**src/rtl/microwave_timer_ctrl.sv**
```systemverilog
`default_nettype none
// ============================================================================
//  Module   : microwave_timer_ctrl
//  Purpose  : Keypad entry, tick gating and cook/pause/done sequencing for a
//             three-digit (M:SS) countdown datapath.
//  Revision : 1.0
// ============================================================================
module microwave_timer_ctrl #(
    parameter int DONE_TICKS = 3,
    parameter int MAX_DIGITS = 3
) (
    input  logic       clk,
    input  logic       clr,
    input  logic       key_valid,
    input  logic [3:0] key_data,
    input  logic       start,
    input  logic       stop,
    input  logic       clear,
    input  logic       door_closed,
    input  logic       tick,
    input  logic       counter_zero,
    output logic [3:0] cnt_data,
    output logic       cnt_loadn,
    output logic       cnt_clrn,
    output logic       cnt_enable,
    output logic       mag_on,
    output logic       beep,
    output logic [2:0] state_out
);

    typedef enum logic [2:0] {
        ST_IDLE   = 3'd0,
        ST_ENTRY  = 3'd1,
        ST_COOK   = 3'd2,
        ST_PAUSED = 3'd3,
        ST_DONE   = 3'd4
    } state_t;

    localparam int                c_CNT_W    = $clog2(MAX_DIGITS + 1);
    localparam logic [c_CNT_W-1:0] c_MAX_CNT  = c_CNT_W'(MAX_DIGITS);
    localparam logic [c_CNT_W-1:0] c_CNT_ONE  = c_CNT_W'(1);
    localparam logic [3:0]         c_LAST_BEEP = 4'(DONE_TICKS - 1);

    state_t              r_state;
    logic [3:0]          r_s0;
    logic [3:0]          r_s1;
    logic [3:0]          r_s2;
    logic [c_CNT_W-1:0]  r_count;
    logic [3:0]          r_beep_cnt;
    logic [3:0]          r_cnt_data;
    logic                r_cnt_loadn;
    logic                r_cnt_clrn;
    logic                r_mag_on;
    logic                r_beep;

    // One event per cycle survives: clear > door open > stop > start > key.
    logic w_door_open;
    logic w_ev_stop;
    logic w_ev_start;
    logic w_ev_key;
    logic w_key_ok;
    logic w_done_end;
    logic w_go_idle;
    logic w_unused_s2;

    assign w_door_open = ~clear & ~door_closed;
    assign w_ev_stop   = ~clear & door_closed & stop;
    assign w_ev_start  = ~clear & door_closed & ~stop & start;
    assign w_ev_key    = ~clear & door_closed & ~stop & ~start & key_valid;

    // The digit currently in s0 becomes seconds-tens after the shift.
    assign w_key_ok = w_ev_key
                    & ((r_state == ST_IDLE) | (r_state == ST_ENTRY))
                    & (key_data <= 4'd9)
                    & (r_count < c_MAX_CNT)
                    & (r_s0 <= 4'd5);

    assign w_done_end = (r_state == ST_DONE) & tick & (r_beep_cnt == c_LAST_BEEP);

    assign w_go_idle = clear
                     | (w_ev_stop & ((r_state == ST_ENTRY) | (r_state == ST_PAUSED)
                                     | (r_state == ST_DONE)))
                     | ((r_state == ST_DONE) & (w_ev_start | w_ev_key))
                     | w_done_end;

    assign w_unused_s2 = ^r_s2;

    always_ff @(posedge clk or posedge clr) begin
        if (clr) begin
            r_state     <= ST_IDLE;
            r_s0        <= 4'd0;
            r_s1        <= 4'd0;
            r_s2        <= 4'd0;
            r_count     <= '0;
            r_beep_cnt  <= 4'd0;
            r_cnt_data  <= 4'd0;
            r_cnt_loadn <= 1'b1;
            r_cnt_clrn  <= 1'b0;
            r_mag_on    <= 1'b0;
            r_beep      <= 1'b0;
        end else begin
            r_cnt_loadn <= 1'b1;
            r_cnt_clrn  <= 1'b1;
            if (w_go_idle) begin
                r_state    <= ST_IDLE;
                r_cnt_clrn <= 1'b0;
                r_s0       <= 4'd0;
                r_s1       <= 4'd0;
                r_s2       <= 4'd0;
                r_count    <= '0;
                r_beep_cnt <= 4'd0;
                r_mag_on   <= 1'b0;
                r_beep     <= 1'b0;
            end else begin
                case (r_state)
                    ST_IDLE, ST_ENTRY: begin
                        if (w_key_ok) begin
                            r_state     <= ST_ENTRY;
                            r_cnt_data  <= key_data;
                            r_cnt_loadn <= 1'b0;
                            r_s2        <= r_s1;
                            r_s1        <= r_s0;
                            r_s0        <= key_data;
                            r_count     <= r_count + c_CNT_ONE;
                        end else if ((r_state == ST_ENTRY) & w_ev_start & ~counter_zero) begin
                            r_state  <= ST_COOK;
                            r_mag_on <= 1'b1;
                        end
                    end
                    ST_COOK: begin
                        if (w_door_open | w_ev_stop) begin
                            r_state  <= ST_PAUSED;
                            r_mag_on <= 1'b0;
                        end else if (counter_zero) begin
                            r_state    <= ST_DONE;
                            r_mag_on   <= 1'b0;
                            r_beep     <= 1'b1;
                            r_beep_cnt <= 4'd0;
                        end
                    end
                    ST_PAUSED: begin
                        if (w_ev_start) begin
                            r_state  <= ST_COOK;
                            r_mag_on <= 1'b1;
                        end
                    end
                    ST_DONE: begin
                        if (tick) begin
                            r_beep_cnt <= r_beep_cnt + 4'd1;
                        end
                    end
                    default: begin
                        r_state  <= ST_IDLE;
                        r_mag_on <= 1'b0;
                        r_beep   <= 1'b0;
                    end
                endcase
            end
        end
    end

    // Gated combinationally so a tick arriving with a pause request still counts.
    assign cnt_enable = (r_state == ST_COOK) & tick & ~counter_zero;

    assign cnt_data  = r_cnt_data;
    assign cnt_loadn = r_cnt_loadn;
    assign cnt_clrn  = r_cnt_clrn;
    assign mag_on    = r_mag_on;
    assign beep      = r_beep;
    assign state_out = r_state;

endmodule
`default_nettype wire

```
**config.mk**
```make
export PLATFORM = ihp-sg13g2
export DESIGN_NAME = microwave_timer_ctrl
export DESIGN_NICKNAME = d
export VERILOG_FILES = /design/src/rtl/microwave_timer_ctrl.sv
export SDC_FILE = /design/constraint.sdc
export NUM_CORES = 1
export LEC_CHECK = 0
export ABC_AREA = 1
export BUFFER_PORTS_ARGS = -buffer_cell sg13g2_buf_2
export CAP_MARGIN = 20
export CORE_AREA = 18 18 81 84
export DETAILED_ROUTE_END_ITERATION = 8
export DIE_AREA = 0 0 99 102
export HOLD_SLACK_MARGIN = 0.06
export MAX_ROUTING_LAYER = Metal4
export PLACE_DENSITY = 0.78
export SLEW_MARGIN = 10
export SYNTH_ARGS = -nofsm -noshare
export SYNTH_HDL_FRONTEND = slang
export SYNTH_SLANG_ARGS = --single-unit
export TNS_END_PERCENT = 100
```
**constraint.sdc**
```tcl
create_clock -name clk -period 2.4 [get_ports clk]
set_input_delay 0.24 -clock clk [delete_from_list [all_inputs] [get_ports clk]]
set_output_delay 0.24 -clock clk [all_outputs]
set_load 0.005 [all_outputs]
```
==> flow_summary_export.csv, run 1 <==
group,metric,value,unit
detailed_routing,routed-wl-metal3,1.545,mm
setup_path,crit_fanout,7,
clock_tree,cts.clk_slew.worst_paths,0.06,ns
timing,worst_slew_pin_slew,0.2328,ns
timing,final.setup.worst_slack,1.087,ns
min_path,hp-start,"key_data[3]",
timing,final.min_clock_period,1.313,ns
logic_synthesis,post_synth_main_area_contributors,"dfrbpq_1 (48%), nand2_1 (9.2%), nor2_1 (6.0%)",
setup_path,timing.critical_path.to_type,"flip-flop",
layout,post_route_cells_drive_above_1_share,25.41,%
layout,number_of_nets_in_the_final_layout,196,
job,drv.max_cap_violation_count,0,
setup_path,worst_setup_sp,"state_out[0]",
place,place_congestion,0.5831,
logic_synthesis,synthesis.yosys.warnings,1,
setup_path,worstSetupPathType,"reg -> reg",
detailed_routing,avgViaCountPerCell,5.768,
timing,pins_over_their_fanout_limit,0,
timing,hold-worst-slack,0.2340,ns
floorplan,design.die.area,10100,um2
logic_synthesis,syn_area_per_cell,13.82,um2
detailed_routing,dr_wl_metal4,167,um
setup_path,data_arrival_at_the_endpoint_of_the_critical_path,1.40,ns
logic_synthesis,post_synth_inst_count,149,
timing,worst_clock_skew,0.007581,ns
clock_tree,htree_num_levels,2,
clock_tree,post_cts.resized_instances,0,
setup_path,timing.critical_path.cells,"nor2_2, nand2_2, nand2_2, nand2b_2, nand2_2, a21oi_2, buf_1, nand3_1, nand2b_2, nor2_2, nor2_1, nor2_1",
detailed_routing,route.top_layer_used,"Metal4",
layout,diodes,0,
outcome,status,"finished clean",
grt,grt_pass1_vias,1051,
min_path,worst_hold_path_type,"in -> reg",
setup_path,reg2reg_from,"state_out[0]",
detailed_routing,initialDrtViolationCount,106,
logic_synthesis,mapped_cell_area,2059,um2
pwr,power_per_cell_area,465.7,nW/um2
setup_path,worstSetupStartpointType,"flip-flop",
timing,rsz_0062_raised_after_global_routing,"no",
place,post-dp-hpwl,3.140,mm
clock_tree,cts_setup_buffers,0,
floorplan,initial_standard_cell_utilization_of_the_core,51.36,%
clock_tree,ctsRootBufferMaster,"buf_2",
setup_path,crit_top_cell,"nand2_2",
clock_tree,cts_tree,"done",
detailed_routing,drtPass1Iterations,4,
logic_synthesis,synth.ff_latch_count,20,
setup_path,data_required_critical_path,2.48,ns
clock_tree,cts_num_sinks,20,
logic_synthesis,ys_seq_area_share,47.58,%
setup_path,critical_path_buf_inv_count,1,
logic_synthesis,netlist.top_cell.by_area,"dfrbpq_1",
detailed_routing,detailroute.via_count,1044,
layout,layout_common_cells,"buf_2 (29), nand2_1 (26), dfrbpq_1 (20), inv_1 (19), nor2_1 (17)",
timing,hold_viol_final,0,
detailed_routing,wire_per_inst,21.10,um
floorplan,pin_count,25,
pwr,design_power_total,1091,uW
setup_path,critical-path-slowest-cell,"dfrbpq_1",
floorplan,die_w,99,um
timing,final.period_utilization,54.69,%
floorplan,tapcell.inserted,0,
clock_tree,clock_latency,0.20,ns
place,placement.io_buffers,24,
timing,setup_tns,0,ns
place,pre_cts_ws,0.9871,ns
pwr,vdd_ir_drop_max,6.547,mV
logic_synthesis,syn_nets,162,
timing,slew-limit-headroom,90.71,%
clock_tree,cts_inserted_buffers,5,
detailed_routing,detail_route.drc_violations,0,
detailed_routing,route.layer.metal2.wl,2.107,mm
clock_tree,clock_path_buffers,2,
grt,maximum_number_of_pins_on_one_net_before_global_route_repair,9,
grt,overflow,0,
timing,timing_max_transition_violations_final,0,
grt,grt_pass1_wl,6.256,mm
clock_tree,cts.hold.buffers_added,0,
detailed_routing,route.final.wire_length,3.819,mm
floorplan,chipHeight,102,um
layout,area_growth_syn_to_layout,13.74,%
grt,initial_antenna_violation_count,0,
timing,timing.fmax,0.7618,GHz
pwr,leakage,0.1121,uW
logic_synthesis,synth.distinct_cells,20,
detailed_routing,final_antenna_net_count,0,
layout,post-route-util,58.42,%
timing,final-setup-viol-count,0,
setup_path,critPathTopFamily,"simple AND/OR/NAND/NOR gates",
floorplan,core,4010,um2
setup_path,timing.critical_path.slowest_cell_delay,0.27,ns
layout,commonest_non_fill_non_tap_cell_in_the_layout,"buf_2",
logic_synthesis,synth_top_area_share,47.58,%
grt,grt_usage,7.934,%
floorplan,row_count,17,
-- routing by layer --
layer	track usage [%]	vias up
Metal1	-	559
Metal2	15.28	450
Metal3	8.175	35
Metal4	0.2821	0
Metal5	-	-
-- logic make-up (layout without fill, tap and decap cells) --
logic type,Yosys count,count (layout),share of synthesized area [%]
AND/OR/NAND/NOR,88,88,37.27
buffers and inverters,23,55,6.520
flip-flops,20,20,47.58
AO/OA/AOI/OAI,17,17,7.753
multiplexers,1,1,0.8811
-- cell type report --
class	count	area, um2
Fill cell	230	1667
Sequential cell	20	979.8
Multi-Input combinational cell	106	945.3
Timing Repair Buffer	28	246.8
Inverter	22	125.2
Clock buffer	5	45.36
-- where the power goes --
part	internal (uW)	switching, uW
registers	588	52.5
clock network	41.5	70.0
logic	152	187
total	781	310
-- through the flow --
| stage | cells | area [um2] |
|---|---|---|
| finish | 181 | 2342 |
| CTS | 181 | 2342 |
| floorplan | 149 | 2059 |
| global route | 181 | 2342 |
| detailed placement | 176 | 2297 |
| global placement | 176 | 2297 |
-- sequential cells by signal, indices dropped and copies added, names as in the netlist --
signal      cells
mag_on          1
cnt_data        4
beep            1
cnt_clrn        1
r_count         2
r_beep_cnt      4
r_s0            3
cnt_loadn       1
state_out       3
-- worst min-delay path, cell delays in order --
cell     delay (ns)
buf_2          0.06
nand2_1        0.05
o21ai_1        0.05
-- synthesized netlist by cell type --
master and number:
a21oi_1 6, a21oi_2 1, and2_1 2, buf_2 1, dfrbpq_1 20, inv_1 19
inv_2 3, mux2_1 1, nand2_1 26, nand2_2 6, nand2b_1 2, nand2b_2 3
nand3_1 9, nand4_1 4, nor2_1 17, nor2_2 3, nor2b_1 5, nor3_1 10
nor3_2 1, o21ai_1 10
-- path summary, 6_finish.rpt --
path | end | slack, ns | cells past startpoint
min in group asynchronous | cnt_data[0] | 0.34 | 2
max in group asynchronous | state_out[1] | 1.75 | 3
max | r_beep_cnt[0] | 1.09 | 12
min reg2reg | mag_on | 0.29 | 2
max reg2reg | r_beep_cnt[0] | 1.09 | 12
min | cnt_data[3] | 0.23 | 3
No activity file was read; power rests on OpenSTA's default activity.
==> run 2: changes to the inputs <==
Settings changed: CORE_AREA 18 18 81 84 to not set, CORE_UTILIZATION set to 49, DIE_AREA 0 0 99 102 to not set, PLACE_DENSITY 0.78 to 0.76.
Clock period 2.4 ns to 1.16 ns, I/O delays scaled along.
==> run 2 against run 1 <==
Net effect: first-iteration DRC count is 2.8% lower; utilization rose by 7.2 points; sequential cell count unchanged; register-to-register slack worse by 1.0 ns; critical path type unchanged; critical endpoint is now beep; largest power group unchanged; highest routed layer unchanged.
==> flow_summary_export.csv, run 2 (same netlist as run 1, synthesis figures left out) <==
group,metric,value,unit
outcome,status,"finished clean",
job,drv.max_cap_violation_count,0,
place,placement.io_buffers,24,
timing,timing_max_transition_violations_final,0,
detailed_routing,wire_per_inst,20.23,um
setup_path,crit_fanout,7,
detailed_routing,detailroute.via_count,1063,
pwr,p_clk_share,9.6,%
clock_tree,clock_latency,0.20,ns
timing,pins_over_their_fanout_limit,0,
timing,rsz_0062_raised_after_global_routing,"yes",
setup_path,critical_path_buf_inv_count,2,
layout,area_growth_syn_to_layout,23.96,%
setup_path,timing.critical_path.slowest_cell_delay,0.21,ns
timing,timing.fmax,0.8959,GHz
setup_path,critPathTopFamily,"simple AND/OR/NAND/NOR gates",
layout,fillCellCount,225,
floorplan,tapcell.inserted,0,
grt,overflow,0,
setup_path,crit_top_cell,"o21ai_1",
timing,worst_slew_pin_slew,0.2250,ns
grt,grt_pass1_vias,1034,
setup_path,timing.critical_path.cells,"nor2_2, nand2_2, inv_2, a21oi_2, buf_8, o21ai_1, nand3_1, o21ai_1",
floorplan,core,3890,um2
place,post-dp-hpwl,3.089,mm
place,pre_cts_ws,0.02090,ns
setup_path,data_required_critical_path,1.24,ns
setup_path,timing.critical_path.to_type,"flip-flop",
grt,initial_antenna_violation_count,0,
floorplan,chipHeight,99.83,um
setup_path,data_arrival_at_the_endpoint_of_the_critical_path,1.19,ns
setup_path,worstSetupPathType,"reg -> reg",
setup_path,ff2ff_path_depth,8,
clock_tree,cts_inserted_buffers,5,
clock_tree,cts_tree,"done",
setup_path,crit_cells,8,
pwr,cell_internal_power_dissipation,1706,uW
layout,layout_common_cells,"buf_2 (31), nand2_1 (24), inv_1 (19), buf_1 (17), nor2_1 (15)",
detailed_routing,drtPass1Iterations,4,
floorplan,row_count,16,
detailed_routing,detail_route.drc_violations,0,
layout,commonest_non_fill_non_tap_cell_in_the_layout,"buf_2",
pwr,share_seq_of_total_power,55.6,%
clock_tree,ctsRootBufferMaster,"buf_2",
layout,number_of_nets_in_the_final_layout,213,
layout,seq_cell_area,990.7,um2
pwr,vdd_ir_drop_max,8.161,mV
setup_path,critical-path-slowest-cell,"dfrbpq_2",
timing,final-setup-viol-count,0,
layout,post-route-cell-area,2553,um2
min_path,worst_hold_path_type,"in -> reg",
timing,slew-limit-headroom,91.03,%
grt,maximum_number_of_pins_on_one_net_before_global_route_repair,9,
floorplan,initial_standard_cell_utilization_of_the_core,52.94,%
timing,final.period_utilization,96.22,%
grt,grt_usage,7.896,%
pwr,power_per_cell_area,940.2,nW/um2
grt,grt_pass1_wl,6.004,mm
layout,area_of_combinational_cells_with_multiple_inputs,981.6,um2
pwr,total_switching_power,694.7,uW
floorplan,pin_count,25,
clock_tree,htree_num_levels,2,
place,dpl-instance-area,2353,um2
pwr,comb_power_share,34.7,%
place,place_congestion,0.5503,
clock_tree,cts_num_sinks,20,
setup_path,worstSetupStartpointType,"flip-flop",
floorplan,design.die.area,9966,um2
layout,diodes,0,
timing,final.min_clock_period,1.116,ns
detailed_routing,initialDrtViolationCount,103,
clock_tree,cts.clk_slew.worst_paths,0.07,ns
min_path,min_delay_path_depth,3,
pwr,leakage,0.09371,uW
detailed_routing,avgViaCountPerCell,5.369,
layout,post_route_cells_drive_above_1_share,31.82,%
detailed_routing,route.final.wire_length,4.006,mm
pwr,fraction_of_power_spent_switching_nets,28.94,%
floorplan,die_w,99.83,um
detailed_routing,final_antenna_net_count,0,
timing,final.setup.worst_slack,0.04381,ns
timing,worst_clock_skew,0.01390,ns
timing,hold_viol_final,0,
clock_tree,clock_path_buffers,2,
[run 2: final cells by class]
type	count	area share [%]
repair buffers	45	15.92
multi-input cells	106	38.45
flip-flops and latches	20	38.81
inverters	22	5.046
clock buffers	5	1.777
[run 2: final timing paths]
| kind | from | end | slack [ns] |
|---|---|---|---|
| worst min register to register | mag_on | mag_on | 0.30 |
| worst max-delay path | state_out[1] | beep | 0.04 |
| min in group asynchronous | clr | r_s0[2] | 0.22 |
| worst max register to register | state_out[1] | beep | 0.04 |
| max in group asynchronous | clr | r_beep_cnt[2] | 0.63 |
| worst min-delay path | key_data[3] | cnt_data[3] | 0.10 |
[run 2: worst register-to-register path, stage delays in order, from the launching register on]
cell	delay, ns
dfrbpq_2	0.21
nor2_2	0.07
nand2_2	0.06
inv_2	0.09
a21oi_2	0.12
buf_8	0.11
o21ai_1	0.06
nand3_1	0.17
o21ai_1	0.12
[run 2: repair_timing]
| action | in CTS | in global routing |
|---|---|---|
| hold buffers | 0 | 0 |
| setup buffers | 0 | 12 |
| endpoints found under the setup margin | 0 | 11 |
| resized for setup | 0 | 15 |
| hold endpoints to repair | 0 | 0 |
[run 2: per-layer routing]
layer	track usage [%]	routed length, um
Metal2	16.22	2492
Metal3	7.570	1388
Metal4	0	126
Metal5	-	0
[run 2: metrics by stage]
step | power, uW | TNS (ns) | hold WS, ns | utilization [%] | instances
after detailed placement | 2060 | 0 | 0.2773 | 60.49 | 181
final | 2400 | 0 | 0.1029 | 65.63 | 198
after CTS | 2285 | 0 | 0.09752 | 61.66 | 186
after floorplan | 1794 | 0 | 0.2274 | - | 149
after global routing | 2540 | -0.1619 | 0.09309 | 65.63 | 198
after global placement | 2030 | 0 | 0.2776 | 60.49 | 181
[run 2: power by group through the flow]
stage / sequential, uW / clock [uW] / combinational [uW]
final: 1340 / 231 / 833
after global routing: 1360 / 262 / 923
after CTS: 1320 / 238 / 725
after floorplan: 1320 / 0 / 471
after global placement: 1330 / 0 / 701
after detailed placement: 1340 / 0 / 721
==> run 3: changes to the inputs <==
Settings changed: CORE_MARGIN set to 20.
==> run 3 against run 2 <==
Net effect: the flow now finishes with violations (setup timing); largest power group unchanged; non-clock buffer count grew 2; global-route usage fell by 0.19 points; critical endpoint is now r_beep_cnt[1]; via count rose by 6.2%; wire length up 7.7%.
==> flow_summary_export.csv, run 3 (same netlist as run 1, synthesis figures left out) <==
group,metric,value,unit
timing,rsz_0062_raised_after_global_routing,"yes",
timing,final.min_clock_period,1.180,ns
timing,hold-worst-slack,0.1099,ns
setup_path,timing.reg2reg.setup_slack,-0.02,ns
detailed_routing,wire_per_inst,21.58,um
place,post-dp-hpwl,3.337,mm
floorplan,core,3890,um2
detailed_routing,route.final.wire_length,4.316,mm
min_path,worst_hold_path_type,"in -> reg",
setup_path,timing.critical_path.to_type,"flip-flop",
detailed_routing,detailroute.via_count,1129,
outcome,status,"complete, but fails checks",
layout,layout_common_cells,"buf_2 (33), nand2_1 (25), inv_1 (19), buf_1 (18), dfrbpq_1 (15)",
detailed_routing,initialDrtViolationCount,90,
clock_tree,cts.clk_slew.worst_paths,0.07,ns
job,drv.max_cap_violation_count,0,
clock_tree,cts_tree,"done",
layout,number_of_nets_in_the_final_layout,215,
place,placement.io_buffers,24,
pwr,power_per_cell_area,943.8,nW/um2
timing,final.period_utilization,101.8,%
timing,timing.fmax,0.8472,GHz
setup_path,reg2reg_from,"r_beep_cnt[2]",
timing,worst_slew_pin_slew,0.2001,ns
layout,post-route-cell-area,2558,um2
setup_path,crit_fanout,5,
pwr,p_clk_share,9.4,%
detailed_routing,avgViaCountPerCell,5.645,
pwr,vdd_ir_drop_max,11.25,mV
timing,worst_clock_skew,0.009708,ns
pwr,total_switching_power,713.4,uW
place,place_congestion,0.5806,
detailed_routing,drtPass1Iterations,4,
setup_path,data_required_critical_path,1.23,ns
setup_path,r2r-end,"r_beep_cnt[1]",
timing,timing_max_transition_violations_final,0,
floorplan,initial_standard_cell_utilization_of_the_core,52.94,%
setup_path,worstSetupPathType,"reg -> reg",
detailed_routing,detail_route.drc_violations,0,
detailed_routing,final_antenna_net_count,0,
grt,initial_antenna_violation_count,0,
floorplan,pin_count,25,
layout,commonest_non_fill_non_tap_cell_in_the_layout,"buf_2",
pwr,leakage,0.09623,uW
pwr,fraction_of_power_spent_switching_nets,29.55,%
grt,grt_usage,7.704,%
clock_tree,cts_inserted_buffers,5,
grt,maximum_number_of_pins_on_one_net_before_global_route_repair,8,
min_path,hp-start,"key_data[1]",
floorplan,tapcell.inserted,0,
timing,final-setup-viol-count,2,
setup_path,ff2ff_path_depth,10,
timing,pins_over_their_fanout_limit,0,
pwr,cell_internal_power_dissipation,1701,uW
layout,diodes,0,
setup_path,data_arrival_at_the_endpoint_of_the_critical_path,1.25,ns
min_path,min_delay_path_depth,3,
clock_tree,clock_path_buffers,2,
timing,final.setup.worst_slack,-0.02039,ns
outcome,violations,"setup timing",
min_path,min_to,"r_s0[1]",
layout,post_route_cells_drive_above_1_share,32.00,%
clock_tree,clock_latency,0.20,ns
setup_path,worstSetupStartpointType,"flip-flop",
layout,final-instance-count-excl-fill,200,
grt,grt_pass1_wl,6.609,mm
place,post-place-cells,182,
floorplan,design.die.area,10990,um2
layout,area_growth_syn_to_layout,24.23,%
clock_tree,cts_num_sinks,20,
grt,grt_pass1_vias,1062,
timing,hold_viol_final,0,
timing,slew-limit-headroom,92.02,%
clock_tree,ctsRootBufferMaster,"buf_2",
floorplan,row_count,16,
pwr,share_seq_of_total_power,55.4,%
floorplan,die_w,104.8,um
place,dpl-instance-area,2344,um2
floorplan,chipHeight,104.8,um
grt,overflow,0,
clock_tree,htree_num_levels,2,
pwr,comb_power_share,35.1,%
run 3: power groups by stage:
stage	logic (uW)	clock network, uW	registers [uW]
after floorplan	471	0	1320
after global placement	711	0	1330
after detailed placement	740	0	1340
after CTS	749	233	1330
after global routing	943	253	1360
final	849	228	1340
run 3: per-stage QoR:
step	setup slack [ns]	utilization, %	total power, uW	setup TNS, ns
2_1_floorplan	0.09285	-	1794	0
3_3_place_gp	0.05761	60.26	2037	0
3_5_place_dp	-0.005862	60.26	2082	-0.005862
4_1_cts	0.001162	61.66	2311	0
5_1_grt	-0.07120	65.76	2555	-0.4420
6_report	-0.02039	65.76	2415	-0.02779
run 3: worst max-delay path, cell delays in order (launching register included):
cell	delay, ns
dfrbpq_1	0.22
nor3_1	0.12
nand2_1	0.07
nand2_1	0.07
a21oi_2	0.10
buf_2	0.10
nand3_1	0.05
nand2b_2	0.09
nor2_2	0.13
nor2_1	0.07
nor2_1	0.06
run 3: worst max-delay path by stage:
| stage | startpoint | to | depth (start not counted) |
|---|---|---|---|
| floorplan | state_out[0] | state_out[1] | 10 |
| global placement | tick | state_out[0] | 11 |
| detailed placement | state_out[0] | state_out[0] | 9 |
| CTS | state_out[1] | state_out[1] | 9 |
| global route | r_beep_cnt[2] | r_beep_cnt[1] | 10 |
| finish | r_beep_cnt[2] | r_beep_cnt[1] | 10 |
run 3: layout make-up:
| cell class | instances | area (um2) |
|---|---|---|
| Clock buffer | 5 | 45.36 |
| Timing Repair Buffer | 47 | 408.2 |
| Multi-Input combinational cell | 106 | 987.0 |
| Inverter | 22 | 128.8 |
| Fill cell | 209 | 1332 |
| Sequential cell | 20 | 988.8 |
run 3: repair_timing:
item,in CTS,in global routing
hold buffers,0,0
hold endpoints to repair,0,0
gates resized for setup,1,17
setup endpoints to repair,2,18
setup buffers,1,12
pin swaps,2,8
run 3: per-layer routing:
layer,part of all wire [%],vias to the layer above,routed length [um],track usage (%)
Metal5,0,-,0,-
Metal1,-,595,-,-
Metal4,5.2,0,223,0
Metal2,61,505,2637,16.49
Metal3,34,29,1454,6.902
